[src/rtl/seg_scan_mux.sv]
// Multiplexed seven-segment scan controller: frame-synchronous shadow loading, 4-bit PWM
// brightness, per-digit blanking. Define SEG_LZ_BLANK_EN to add leading-zero blanking.
module seg_scan_mux #(
    parameter int DIGITS      = 4,
    parameter int REFRESH_DIV = 100000
) (
    input  logic                  clk,
    input  logic                  rst_n,
    input  logic [4*DIGITS-1:0]   digits_in,
    input  logic [DIGITS-1:0]     dp_in,
    input  logic [DIGITS-1:0]     blank_mask,
    input  logic [3:0]            brightness,
    input  logic                  load,
    output logic [6:0]            seg,
    output logic                  dp,
    output logic [DIGITS-1:0]     an,
    output logic                  frame_done
);

    localparam int STEP  = REFRESH_DIV / 16;
    localparam int PRE_W = (REFRESH_DIV > 1) ? $clog2(REFRESH_DIV) : 1;
    localparam int SUB_W = (STEP > 1) ? $clog2(STEP) : 1;
    localparam int IDX_W = (DIGITS > 1) ? $clog2(DIGITS) : 1;
    localparam logic [PRE_W-1:0] PRE_LAST = PRE_W'(REFRESH_DIV - 1);
    localparam logic [SUB_W-1:0] SUB_LAST = SUB_W'(STEP - 1);
    localparam logic [IDX_W-1:0] IDX_LAST = IDX_W'(DIGITS - 1);

    logic [PRE_W-1:0]    pre;
    logic [SUB_W-1:0]    sub;
    logic [3:0]          phase;
    logic [IDX_W-1:0]    idx;
    logic [3:0]          level;
    logic                frame_start;
    logic                pending;
    logic                slot_end;
    logic                wrap;

    logic [4*DIGITS-1:0] shd_dig_p0;
    logic [DIGITS-1:0]   shd_dp_p0;
    logic [DIGITS-1:0]   shd_blank_p0;
    logic [4*DIGITS-1:0] dsp_dig_p1;
    logic [DIGITS-1:0]   dsp_dp_p1;
    logic [DIGITS-1:0]   dsp_blank_p1;

    logic [DIGITS-1:0]   blank_eff;
    logic [3:0]          lvl_eff;
    logic [3:0]          cur_nib;
    logic                cur_dp;
    logic                cur_blank;
    logic                en;

    function automatic logic [6:0] hex7(input logic [3:0] n);
        case (n)
            4'h0: hex7 = 7'b1000000;
            4'h1: hex7 = 7'b1111001;
            4'h2: hex7 = 7'b0100100;
            4'h3: hex7 = 7'b0110000;
            4'h4: hex7 = 7'b0011001;
            4'h5: hex7 = 7'b0010010;
            4'h6: hex7 = 7'b0000010;
            4'h7: hex7 = 7'b1111000;
            4'h8: hex7 = 7'b0000000;
            4'h9: hex7 = 7'b0010000;
            4'hA: hex7 = 7'b0001000;
            4'hB: hex7 = 7'b0000011;
            4'hC: hex7 = 7'b1000110;
            4'hD: hex7 = 7'b0100001;
            4'hE: hex7 = 7'b0000110;
            default: hex7 = 7'b0001110;
        endcase
    endfunction

    assign slot_end = (pre == PRE_LAST);
    assign wrap     = slot_end && (idx == IDX_LAST);

    // Scan timing: pre/sub/phase track the slot, idx selects the digit
    always_ff @(posedge clk or negedge rst_n) begin
        if (!rst_n) begin
            pre         <= '0;
            sub         <= '0;
            phase       <= '0;
            idx         <= '0;
            frame_start <= 1'b0;
        end else begin
            frame_start <= wrap;
            if (slot_end) begin
                pre   <= '0;
                sub   <= '0;
                phase <= '0;
                idx   <= (idx == IDX_LAST) ? '0 : idx + 1'b1;
            end else begin
                pre <= pre + 1'b1;
                if (sub == SUB_LAST) begin
                    sub   <= '0;
                    phase <= phase + 1'b1;
                end else begin
                    sub <= sub + 1'b1;
                end
            end
        end
    end

    // The level used at pre==0 must equal the one held for the rest of the slot
    always_ff @(posedge clk or negedge rst_n) begin
        if (!rst_n) begin
            level <= '0;
        end else if (pre == '0) begin
            level <= brightness;
        end
    end

    assign lvl_eff = (pre == '0) ? brightness : level;

    // Stage p0 -> p1: shadow capture, display update only at frame wrap
    always_ff @(posedge clk or negedge rst_n) begin
        if (!rst_n) begin
            pending      <= 1'b0;
            shd_dig_p0   <= '0;
            shd_dp_p0    <= '0;
            shd_blank_p0 <= '0;
            dsp_dig_p1   <= '0;
            dsp_dp_p1    <= '0;
            dsp_blank_p1 <= '0;
        end else if (wrap) begin
            pending <= 1'b0;
            if (load) begin
                dsp_dig_p1   <= digits_in;
                dsp_dp_p1    <= dp_in;
                dsp_blank_p1 <= blank_mask;
            end else if (pending) begin
                dsp_dig_p1   <= shd_dig_p0;
                dsp_dp_p1    <= shd_dp_p0;
                dsp_blank_p1 <= shd_blank_p0;
            end
        end else if (load) begin
            pending      <= 1'b1;
            shd_dig_p0   <= digits_in;
            shd_dp_p0    <= dp_in;
            shd_blank_p0 <= blank_mask;
        end
    end

`ifdef SEG_LZ_BLANK_EN
    logic [DIGITS-1:0] lz;
    logic              lead;

    always_comb begin
        lz   = '0;
        lead = 1'b1;
        for (int i = DIGITS - 1; i >= 1; i--) begin
            lead  = lead && (dsp_dig_p1[4*i +: 4] == 4'h0) && !dsp_dp_p1[i];
            lz[i] = lead;
        end
    end

    assign blank_eff = dsp_blank_p1 | lz;
`else
    assign blank_eff = dsp_blank_p1;
`endif

    always_comb begin
        cur_nib   = '0;
        cur_dp    = 1'b0;
        cur_blank = 1'b1;
        for (int i = 0; i < DIGITS; i++) begin
            if (idx == IDX_W'(i)) begin
                cur_nib   = dsp_dig_p1[4*i +: 4];
                cur_dp    = dsp_dp_p1[i];
                cur_blank = blank_eff[i];
            end
        end
    end

    assign en = (phase < lvl_eff) && !cur_blank;

    // Stage p1 -> outputs: decoded and gated, all registered
    always_ff @(posedge clk or negedge rst_n) begin
        if (!rst_n) begin
            an         <= '1;
            seg        <= 7'h7F;
            dp         <= 1'b1;
            frame_done <= 1'b0;
        end else begin
            frame_done <= frame_start;
            an         <= en ? ~(DIGITS'(1) << idx) : '1;
            seg        <= en ? hex7(cur_nib) : 7'h7F;
            dp         <= en ? ~cur_dp : 1'b1;
        end
    end

endmodule

[config.mk]
export PLATFORM = ihp-sg13g2
export DESIGN_NAME = seg_scan_mux
export DESIGN_NICKNAME = d
export VERILOG_FILES = /design/src/rtl/seg_scan_mux.sv
export SDC_FILE = /design/constraint.sdc
export NUM_CORES = 1
export LEC_CHECK = 0
export BUFFER_PORTS_ARGS = -buffer_cell sg13g2_buf_2
export CORE_MARGIN = 22
export CORE_UTILIZATION = 60
export CTS_CLUSTER_DIAMETER = 120
export DETAILED_ROUTE_END_ITERATION = 8
export GPL_TIMING_DRIVEN = 0
export PLACE_DENSITY = 0.79
export SYNTH_ARGS = -nofsm -noshare
export SYNTH_HDL_FRONTEND = slang
export SYNTH_SLANG_ARGS = --single-unit
[constraint.sdc]
create_clock -name clk -period 2.85 [get_ports clk]
set_input_delay 0.7125 -clock clk [delete_from_list [all_inputs] [get_ports clk]]
set_output_delay 0.7125 -clock clk [all_outputs]
set_load 0.03 [all_outputs]
==> results.ini, run 1 <==
[timing]
rsz0062_at_grt=false
finalCritPeriodShare=0.641
period_minus_slack_ns=1.83
finalSetupTns_ns=0
worst_pin_slew_ns=0.347
fanout_violations=1
timing.final.max_slew_violations=0
slew_headroom=0.861
max_freq_ghz=0.548
finClkSkew_ns=0.00467
setup_viol=0
finalHoldViolations=0

[detailed_routing]
dr.max_layer_used=Metal4
wl_per_cell_um=26.5
first_iter_violations=134
vias_per_cell=6.19
wl_um=13600
metal3WireLength_um=6010
dr.pass1.iters=4
vias=3176
wl_metal2_um=7340
metal4WireLength_um=261
route.detailed.drc=0
ant_nets=0

[clock_tree]
root_buffer=buf_4
cts_buffer_depth=2
clk_latency_ns=0.34
clk_pin_slew_worst_paths_ns=0.04
postCtsSetupRepairBufs=0
cts_hold_buf=0
numCtsBuffers=17
tritoncts=built
cts.sinks=103
cts_htree_levels=4
ctsResizeCount=0

[flow_run]
max_cap_viol_count=0

[floorplanning]
initial_core_util=0.606
die_w_um=166
rows=32
coreArea_um2=14700
die_y_um=166
ios=44
dieArea_um2=27600
taps=0

[yosys]
ys_types=33
syn_nets=445
yosysWarnings=1
ys_ff_latch=103
synthFlopType=dfrbpq_1
avgSynthCellArea_um2=21.6
synth_area_um2=8940
synth_seq_area_share=0.564
netlist_instances=414

[worst_setup_path]
cp_max_fo=8
reg2reg_slack_ns=1.02
cp_slowest_cell=buf_1
rr_endpoint=dsp_dig_p1[15]$_DFFE_PN0P_
critPathMaxStageDelay_ns=0.24
worstPathRequired_ns=3.07
rr_worst_depth=10
startpoint_type=flop
path_common_cell=buf_8
r2r_start=pre[0]$_DFF_PN0_
cp-end-kind=flop
crit_buf_inv=4
cp_top_family=simple AND/OR/NAND/NOR gates
crit_chain=buf_8, and4_1, buf_2, nand2_1, nor4_2, nand2b_2, nor2_2, buf_8, buf_1, mux2_1
critical_path.startpoint=pre[0]$_DFF_PN0_
cp.arrival_ns=2.05
worstSetupPathType=flop to flop

[place]
dp.cells=487
postPlaceCellArea_um2=9550
gp_congestion=0.508
place.port_buffers=42
dp_hpwl_um=10500

[power]
power_leakage_nw=361
max-vdd-ir-drop_mv=3.29
p_per_area_nw_per_um2=295

[status]
violations=max-fanout violations
status=finished with violations

[cells_and_area]
final_util=0.677
antenna_cells=0
final_common_cell=dfrbpq_1
fillers=669
area_delta_synth_final_pct=11.7
fin_area_um2=9990
final_cell_mix=dfrbpq_1, mux2_1, buf_2, buf_1, inv_1
drive_gt1_frac=0.150
fin_cells=513
finalNetCount=537

[min_path]
hold_depth=0
hold_class=flop to flop
holdPathEnd=frame_done$_DFF_PN0_
hp-start=frame_start$_DFF_PN0_

[global_routing]
grtUsageTotal=0.0694
grt_pass1_vias=3459
gr-total-overflow=0
grt_max_degree=17
antenna_found_initial=0
grt_pass1_wl_um=22200

-- worst reg2reg max path: cells and delay by family (launching register included) --
kind | cells | stage delay (ns)
muxes | 1 | 0.23
DFF | 1 | 0.19
and+or+nand+nor | 5 | 0.74
buffers and inverters | 4 | 0.55
-- registers in the layout, summed over array words and instances (netlist names), 7 cells and up --
register / count
dsp_dig_p1: 16
sub: 13
pre: 17
seg: 7
shd_dig_p0: 16
-- routing by layer --
layer | vias up | track usage
Metal4 | 0 | 0
Metal3 | 57 | 0.108
Metal5 | - | 0
Metal2 | 1416 | 0.178
Metal1 | 1703 | -
-- cells in the mapped netlist (3+ instances only) --
cell type | instances | share of area
and4_1 | 3 | 0.0049
nand2_1 | 20 | 0.016
nor4_1 | 5 | 0.0061
o21ai_1 | 8 | 0.0081
nor2_1 | 32 | 0.026
mux2_1 | 75 | 0.15
nor4_2 | 3 | 0.0073
xor2_1 | 14 | 0.023
and2_1 | 12 | 0.012
xnor2_1 | 19 | 0.031
nor3_1 | 5 | 0.0051
nand3_1 | 11 | 0.011
inv_1 | 24 | 0.015
nand3b_1 | 4 | 0.0057
buf_8 | 5 | 0.013
nand2b_1 | 4 | 0.0041
a221oi_1 | 5 | 0.0081
nand4_1 | 8 | 0.0097
buf_1 | 16 | 0.013
a21oi_1 | 4 | 0.0041
and3_1 | 5 | 0.0071
a22oi_1 | 4 | 0.0049
dfrbpq_1 | 103 | 0.56
nor2b_1 | 4 | 0.0041
mux4_1 | 6 | 0.026
buf_2 | 5 | 0.0051
-- layout make-up --
class / count / area, µm² / share of cell area
inverters: 24 / 131 / 0.0131
repair buffers: 73 / 606 / 0.0607
clock buffers: 17 / 392 / 0.0392
plain buffers: 28 / 308 / 0.0309
flip-flops and latches: 103 / 5050 / 0.505
multi-input cells: 259 / 3460 / 0.346
clock inverters: 9 / 49.0 / 0.00490
-- how the worst max path moves through the flow --
stage                                            end  slack (ns)  depth (start not counted)
after floorplan             blank_eff[3]$_DFFE_PN0P_        1.34                          4
after global placement             sub[11]$_DFF_PN0_        0.67                          1
after detailed placement  dsp_dig_p1[11]$_DFFE_PN0P_        0.97                          6
after CTS                 dsp_dig_p1[15]$_DFFE_PN0P_        1.01                         10
after global routing      dsp_dig_p1[11]$_DFFE_PN0P_        0.91                          9
final                     dsp_dig_p1[15]$_DFFE_PN0P_        1.02                         10
-- metrics by stage --
stage          hold slack [ns]  total power [mW]  setup WS (ns)
3_5_place_dp             0.187              2.19          0.973
6_report                 0.198              2.95           1.02
5_1_grt                  0.203              3.03          0.905
2_1_floorplan            0.184              2.12           1.34
4_1_cts                  0.199              2.96           1.01
3_3_place_gp             0.188              2.18          0.665
-- report_power, final --
part / total [mW] / internal (mW) / switching (mW)
Combinational: 0.161 / 0.0835 / 0.0771
Clock: 0.778 / 0.433 / 0.344
Sequential: 2.01 / 1.99 / 0.0180
-- cells by family after synthesis --
group | count (synthesis) | synth area share
flip-flops | 103 | 0.564
AO/OA/AOI/OAI | 24 | 0.0296
XOR/XNOR | 33 | 0.0536
AND/OR/NAND/NOR | 121 | 0.126
multiplexers | 81 | 0.178
buffers and inverters | 52 | 0.0491
Note: power is estimated with default switching activity, not from simulation.
==> run 2: changes to the inputs <==
Settings changed: ABC_AREA from default to 1, CORE_UTILIZATION 60 to 59, PLACE_DENSITY 0.79 to 0.78.
Clock period 2.85 ns to 1.8 ns, I/O delays scaled along.
==> run 2 against run 1 <==
  * The run still ends with max-fanout violations unresolved
  * Core utilization shrank 0.18 points
  * Design area down 0.27%
  * Sequential power grew 55%
  * Worst setup slack worse by 0.88 ns
  * Non-clock buffer count unchanged
  * Critical endpoint is now dsp_dig_p1[7]$_DFFE_PN0P_
  * Highest routed layer is now Metal5
==> results.ini, run 2 <==
[detailed_routing]
dr.pass1.iters=4  ; unchanged
route.detailed.drc=0  ; unchanged
wl_metal2_um=7690  ; +4.7%
vias=3923  ; +24%
metal3WireLength_um=6490  ; +8.0%
wl_per_cell_um=23.2  ; -12%
first_iter_violations=212  ; +58%
wl_um=14800  ; +8.5%
metal4WireLength_um=579  ; +120%
vias_per_cell=6.18  ; -0.21%
ant_nets=0  ; unchanged

[clock_tree]
cts_htree_levels=4  ; unchanged
clk_latency_ns=0.34  ; about the same
numCtsBuffers=17  ; unchanged
tritoncts=built
cts_buffer_depth=2  ; unchanged
clk_pin_slew_worst_paths_ns=0.04  ; about the same
cts.sinks=103  ; unchanged
root_buffer=buf_4

[worst_setup_path]
cp.arrival_ns=1.86  ; -0.19 ns
cp_max_fo=8  ; unchanged
rr_endpoint=dsp_dig_p1[7]$_DFFE_PN0P_
r2r_start=pre[4]$_DFF_PN0_
worstPathRequired_ns=2.01  ; -1.06 ns
rr_worst_depth=12  ; +2
critical_path.startpoint=pre[4]$_DFF_PN0_
cp-end-kind=flop
reg2reg_slack_ns=0.15  ; -0.88 ns
endpoint=dsp_dig_p1[7]$_DFFE_PN0P_
worstSetupPathType=flop to flop
startpoint_type=flop

[floorplanning]
die_y_um=166  ; about the same
ios=44  ; unchanged
dieArea_um2=27600  ; about the same
rows=32  ; unchanged
taps=0  ; unchanged
coreArea_um2=14700  ; unchanged
die_w_um=166  ; about the same
initial_core_util=0.596  ; -0.0103

[yosys]
netlist_instances=531  ; +28%
synth_commonest_cells=dfrbpq_1, inv_1, nand2_1
synth_most_common_cell=dfrbpq_1
yosys.area_share.simple=0.208  ; +0.0819
synth_area_leader_cell=dfrbpq_1
synthFlopType=dfrbpq_1
synth_area_leaders=dfrbpq_1, nand2_1, mux2_1
syn_nets=562  ; +26%
synth_compound_area_frac=0.0891  ; +0.0595
synth_seq_area_share=0.574  ; +0.00979
synth_comb_area_leader=simple AND/OR/NAND/NOR gates
ys_ff_latch=103  ; unchanged
synth_xor_area_frac=0.0149  ; -0.0387
synth_area_um2=8790  ; -1.7%
yosysWarnings=1  ; unchanged
ys_types=27  ; -18%
synthMuxAreaShare=0.0495  ; -0.128
synth.top_cell.area_share=0.574  ; +0.00979
avgSynthCellArea_um2=16.6  ; -23%

[cells_and_area]
antenna_cells=0  ; unchanged
final_cell_mix=dfrbpq_1, inv_1, nand2_1
fin_area_um2=9960  ; -0.27%
reg.largest.list=pre (17), dsp_dig_p1 (16), shd_dig_p0 (16)
final_common_cell=dfrbpq_1
fillers=704  ; +5.2%
top_register=pre
area_delta_synth_final_pct=13.3
finalNetCount=659  ; +23%
fin_cells=635  ; +24%
drive_gt1_frac=0.151  ; +0.00108
largest_register_ffs=17  ; unchanged

[global_routing]
antenna_found_initial=0  ; unchanged
gr-total-overflow=0  ; unchanged
grtUsageTotal=0.0733  ; +0.00389
grt_pass1_vias=3951  ; +14%
grt_max_degree=17  ; unchanged
grt_pass1_wl_um=23900  ; +7.7%

[power]
max-vdd-ir-drop_mv=5.64  ; +72%
p_per_area_nw_per_um2=456  ; +55%
power_leakage_nw=357  ; -1.2%

[min_path]
hold_class=flop to flop

[place]
dp.cells=603  ; +24%
postPlaceCellArea_um2=9390  ; -1.7%
place_ws_ns=-0.0565  ; -1.03 ns
gp_congestion=0.496  ; -2.3%
dp_hpwl_um=11400  ; +8.2%
place.port_buffers=42  ; unchanged

[timing]
finalCritPeriodShare=0.918  ; +0.277
max_freq_ghz=0.605  ; +11%
timing.final.max_slew_violations=0  ; unchanged
fanout_violations=1  ; unchanged
finalHoldViolations=0  ; unchanged
hold_slack_ns=0.201  ; +0.00275 ns
finClkSkew_ns=0.00905  ; +0.00439 ns
period_minus_slack_ns=1.65  ; -0.174 ns
worst_slack_ns=0.148  ; -0.876 ns
slew_headroom=0.852  ; -0.00973
worst_pin_slew_ns=0.372  ; +0.0244 ns
setup_viol=0  ; unchanged

[status]
status=finished with violations
violations=max-fanout violations

[flow_run]
max_cap_viol_count=0  ; unchanged

[run 2: worst min-delay path by stage]
stage                                 endpoint  slack (ns)                  start  cells past startpoint
after floorplan           frame_done$_DFF_PN0_        0.18  frame_start$_DFF_PN0_                      0
after global placement    frame_done$_DFF_PN0_        0.19  frame_start$_DFF_PN0_                      0
after detailed placement  frame_done$_DFF_PN0_        0.19  frame_start$_DFF_PN0_                      0
after CTS                 frame_done$_DFF_PN0_        0.20  frame_start$_DFF_PN0_                      0
after global routing      frame_done$_DFF_PN0_        0.21  frame_start$_DFF_PN0_                      0
final                     frame_done$_DFF_PN0_        0.20  frame_start$_DFF_PN0_                      0
[run 2: worst max-delay path: stages (launching register included)]
cell	delay (ns)
dfrbpq_2	0.22
inv_1	0.09
nor4_2	0.16
and3_1	0.15
nand3_1	0.07
buf_2	0.12
nor2_2	0.10
nand2_2	0.08
buf_1	0.09
buf_2	0.11
buf_2	0.11
buf_2	0.13
o21ai_1	0.10
[run 2: power by group]
part,switching [mW],internal [mW],total (mW)
combinational,0.0972,0.0935,0.191
sequential,0.0166,3.10,3.12
clock,0.547,0.686,1.23
[run 2: layer usage]
layer / global-route usage / up-vias / share of wire
Metal5: 0 / - / 0.00041
Metal4: 0 / 2 / 0.039
Metal3: 0.117 / 109 / 0.44
Metal2: 0.184 / 1804 / 0.52
Metal1: - / 2008 / -
[run 2: area by class of cell]
class,count,area (µm²),share of cell area
multi-input cells,333,3230,0.324
plain buffers,23,187,0.0188
flip-flops and latches,103,5050,0.507
inverters,72,399,0.0401
clock inverters,9,49.0,0.00492
clock buffers,17,392,0.0393
repair buffers,78,657,0.0659
[run 2: what timing repair did]
item                                    4_1_cts  5_1_grt
pin swaps                                     1        3
resized for setup                             8       17
endpoints found under the setup margin       29       43
hold buffers                                  0        0
setup buffers                                 1        5
[run 2: stage by stage]
| step | power, mW | util | TNS, ns |
|---|---|---|---|
| 2_1_floorplan | 3.25 | - | 0 |
| 3_3_place_gp | 3.32 | 0.622 | -10.06 |
| 3_5_place_dp | 3.34 | 0.637 | -0.825 |
| 4_1_cts | 4.57 | 0.669 | 0 |
| 5_1_grt | 4.67 | 0.676 | -0.0367 |
| 6_report | 4.54 | 0.676 | 0 |
[run 2: cell families (layout without fill, tap and decap cells)]
logic type / count (synthesis) / in the layout
xor gates and xnor gates: 9 / 9
buffers and inverters: 95 / 199
AOI/OAI and AO/OA: 84 / 84
DFF: 103 / 103
and+or+nand+nor: 216 / 216
muxes: 24 / 24
==> run 3: changes to the inputs <==
Settings changed: ABC_AREA 1 to default, CORE_UTILIZATION 59 to 60, CTS_BUF_LIST from default to sg13g2_buf_2 sg13g2_buf_4 sg13g2_buf_8, PLACE_DENSITY 0.78 to 0.79, SETUP_SLACK_MARGIN from default to 0.1.
==> run 3 against run 2 <==
  * The flow still finishes with violations (max-fanout violations)
  * Via count decreased by 18%
  * Final cell count down 19%
  * Clock power is essentially flat
  * Hold slack lost 0.0027 ns
  * Sequential power up 2%
  * Critical path type unchanged
  * Largest cell class unchanged
  * Largest power group unchanged
==> results.ini, run 3 (same netlist as run 1, synthesis figures left out) <==
[place]
place_ws_ns=-0.0240  ; +0.0325 ns
dp_hpwl_um=10500  ; -7.6%
place.port_buffers=42  ; unchanged
gp_congestion=0.508  ; +2.4%

[cells_and_area]
fillers=664  ; -5.7%
seqCellArea_um2=5050  ; about the same
area_delta_synth_final_pct=12.3
multi_input_area_um2=3470  ; +7.3%
drive_gt1_frac=0.163  ; +0.0119
largest_register_ffs=17  ; unchanged
top_register=pre
antenna_cells=0  ; unchanged
final_common_cell=dfrbpq_1
reg.largest.list=pre (17), dsp_dig_p1 (16), shd_dig_p0 (16)
final_cell_mix=dfrbpq_1, mux2_1, buf_2
finalNetCount=539  ; -18%

[global_routing]
grt_pass1_wl_um=22300  ; -6.8%
gr-total-overflow=0  ; unchanged
grt_max_degree=17  ; unchanged
grtUsageTotal=0.0697  ; -0.00364
antenna_found_initial=0  ; unchanged
grt_pass1_vias=3458  ; -12%

[clock_tree]
root_buffer=buf_4
clk_pin_slew_worst_paths_ns=0.04  ; about the same
tritoncts=built
cts_htree_levels=4  ; unchanged
cts_buffer_depth=2  ; unchanged
cts_hold_buf=0  ; unchanged
numCtsBuffers=17  ; unchanged
cts.sinks=103  ; unchanged
clk_latency_ns=0.34  ; about the same

[floorplanning]
rows=32  ; unchanged
dieArea_um2=27600  ; about the same
coreArea_um2=14700  ; unchanged
die_w_um=166  ; about the same
initial_core_util=0.606  ; +0.0103
taps=0  ; unchanged
ios=44  ; unchanged
die_y_um=166  ; about the same

[worst_setup_path]
reg2reg_slack_ns=0.20  ; +0.05 ns
crit_buf_inv=3  ; -3
cp.arrival_ns=1.82  ; -0.04 ns
cp_max_fo=8  ; unchanged
r2r_start=pre[5]$_DFF_PN0_
cp_top_family=simple AND/OR/NAND/NOR gates
worstSetupPathType=flop to flop
rr_worst_depth=9  ; -3
path_common_cell=nor4_2
crit_chain=buf_4, nor4_2, nand2_1, nor4_2, nand2b_2, nor2_2, buf_8, buf_2, mux2_1
cp-end-kind=flop
startpoint_type=flop
rr_endpoint=dsp_dig_p1[3]$_DFFE_PN0P_
cp_slowest_cell=nor4_2
worstPathRequired_ns=2.02  ; about the same
critPathMaxStageDelay_ns=0.23  ; about the same

[detailed_routing]
vias=3205  ; -18%
dr.max_layer_used=Metal4
metal3WireLength_um=6030  ; -7.0%
wl_metal2_um=7450  ; -3.0%
first_iter_violations=136  ; -36%
route.detailed.drc=0  ; unchanged
wl_per_cell_um=26.7  ; +15%
vias_per_cell=6.22  ; +0.73%
metal4WireLength_um=255  ; -56%
dr.pass1.iters=4  ; unchanged
wl_um=13700  ; -6.9%
ant_nets=0  ; unchanged

[timing]
finalHoldViolations=0  ; unchanged
finalCritPeriodShare=0.889  ; -0.0281
timing.final.max_slew_violations=0  ; unchanged
worst_slack_ns=0.199  ; +0.0505 ns
slew_headroom=0.879  ; +0.0278
max_freq_ghz=0.625  ; +3.2%
fanout_violations=1  ; unchanged
setup_viol=0  ; unchanged
worst_pin_slew_ns=0.302  ; -0.0696 ns
period_minus_slack_ns=1.60  ; -0.0505 ns
finClkSkew_ns=0.00458  ; -0.00447 ns
rsz0062_at_grt=false

[min_path]
holdPathEnd=frame_done$_DFF_PN0_
hp-start=frame_start$_DFF_PN0_
hold_depth=0  ; unchanged
hold_class=flop to flop

[power]
max-vdd-ir-drop_mv=5.08  ; -9.9%
p_total_mw=4.67  ; +2.8%
p_per_area_nw_per_um2=465  ; +1.9%
power_leakage_nw=360  ; +0.73%

[status]
violations=max-fanout violations
status=finished with violations

[flow_run]
max_cap_viol_count=0  ; unchanged

[run 3: cell types whose count changed in the layout (fill, tap and decap cells not counted), sizes merged, moves of 29 or more]
cell | before | now
o21ai | 40 | 8
nor2b | 33 | 4
a21oi | 35 | 5
inv | 81 | 33
mux2 | 24 | 75
nand2 | 66 | 20
[run 3: repair_timing]
| action | CTS | global route |
|---|---|---|
| resized for setup | 4 | 7 |
| endpoints found under the setup margin | 32 | 42 |
| pin swaps | 1 | 3 |
| setup buffers | 1 | 1 |
[run 3: area by class of cell]
type | count | share of cell area
buffer | 28 | 0.0313
clock buffer | 17 | 0.0390
clock inverter | 9 | 0.00488
inverter | 24 | 0.0130
multi-input combinational | 259 | 0.345
sequential | 103 | 0.502
timing repair buffer | 75 | 0.0645
[run 3: report_power, final]
group / switching (mW) / internal, mW
clock network: 0.546 / 0.686
registers: 0.0287 / 3.15
logic: 0.123 / 0.134
total: 0.698 / 3.97
[run 3: how the worst max path moves through the flow]
stage          depth (start not counted)  slack, ns        startpoint                    endpoint
6_report                               9       0.20  pre[5]$_DFF_PN0_   dsp_dig_p1[3]$_DFFE_PN0P_
4_1_cts                               11       0.11  pre[0]$_DFF_PN0_  shd_dig_p0[12]$_DFFE_PN0P_
3_3_place_gp                           1      -0.12             rst_n           sub[11]$_DFF_PN0_
2_1_floorplan                          9       0.44  pre[0]$_DFF_PN0_    blank_eff[3]$_DFFE_PN0P_
3_5_place_dp                          10      -0.02  pre[0]$_DFF_PN0_  dsp_dig_p1[11]$_DFFE_PN0P_
5_1_grt                                9       0.08  pre[5]$_DFF_PN0_   dsp_dig_p1[4]$_DFFE_PN0P_
[run 3: metal layers]
layer,global-route usage,up-vias
Metal1,-,1709
Metal2,0.180,1447
Metal3,0.108,49
Metal4,0,0
Metal5,0,-
[run 3: stage by stage]
stage                     TNS [ns]  area [µm²]  cells   util  hold WS [ns]
after floorplan                  0        8940    414      -         0.184
after global placement      -10.41        9320    456  0.632         0.188
after detailed placement    -0.152        9550    487  0.648         0.187
after CTS                        0       10000    514  0.678         0.199
after global routing             0       10000    515  0.681         0.203
final                            0       10000    515  0.681         0.198
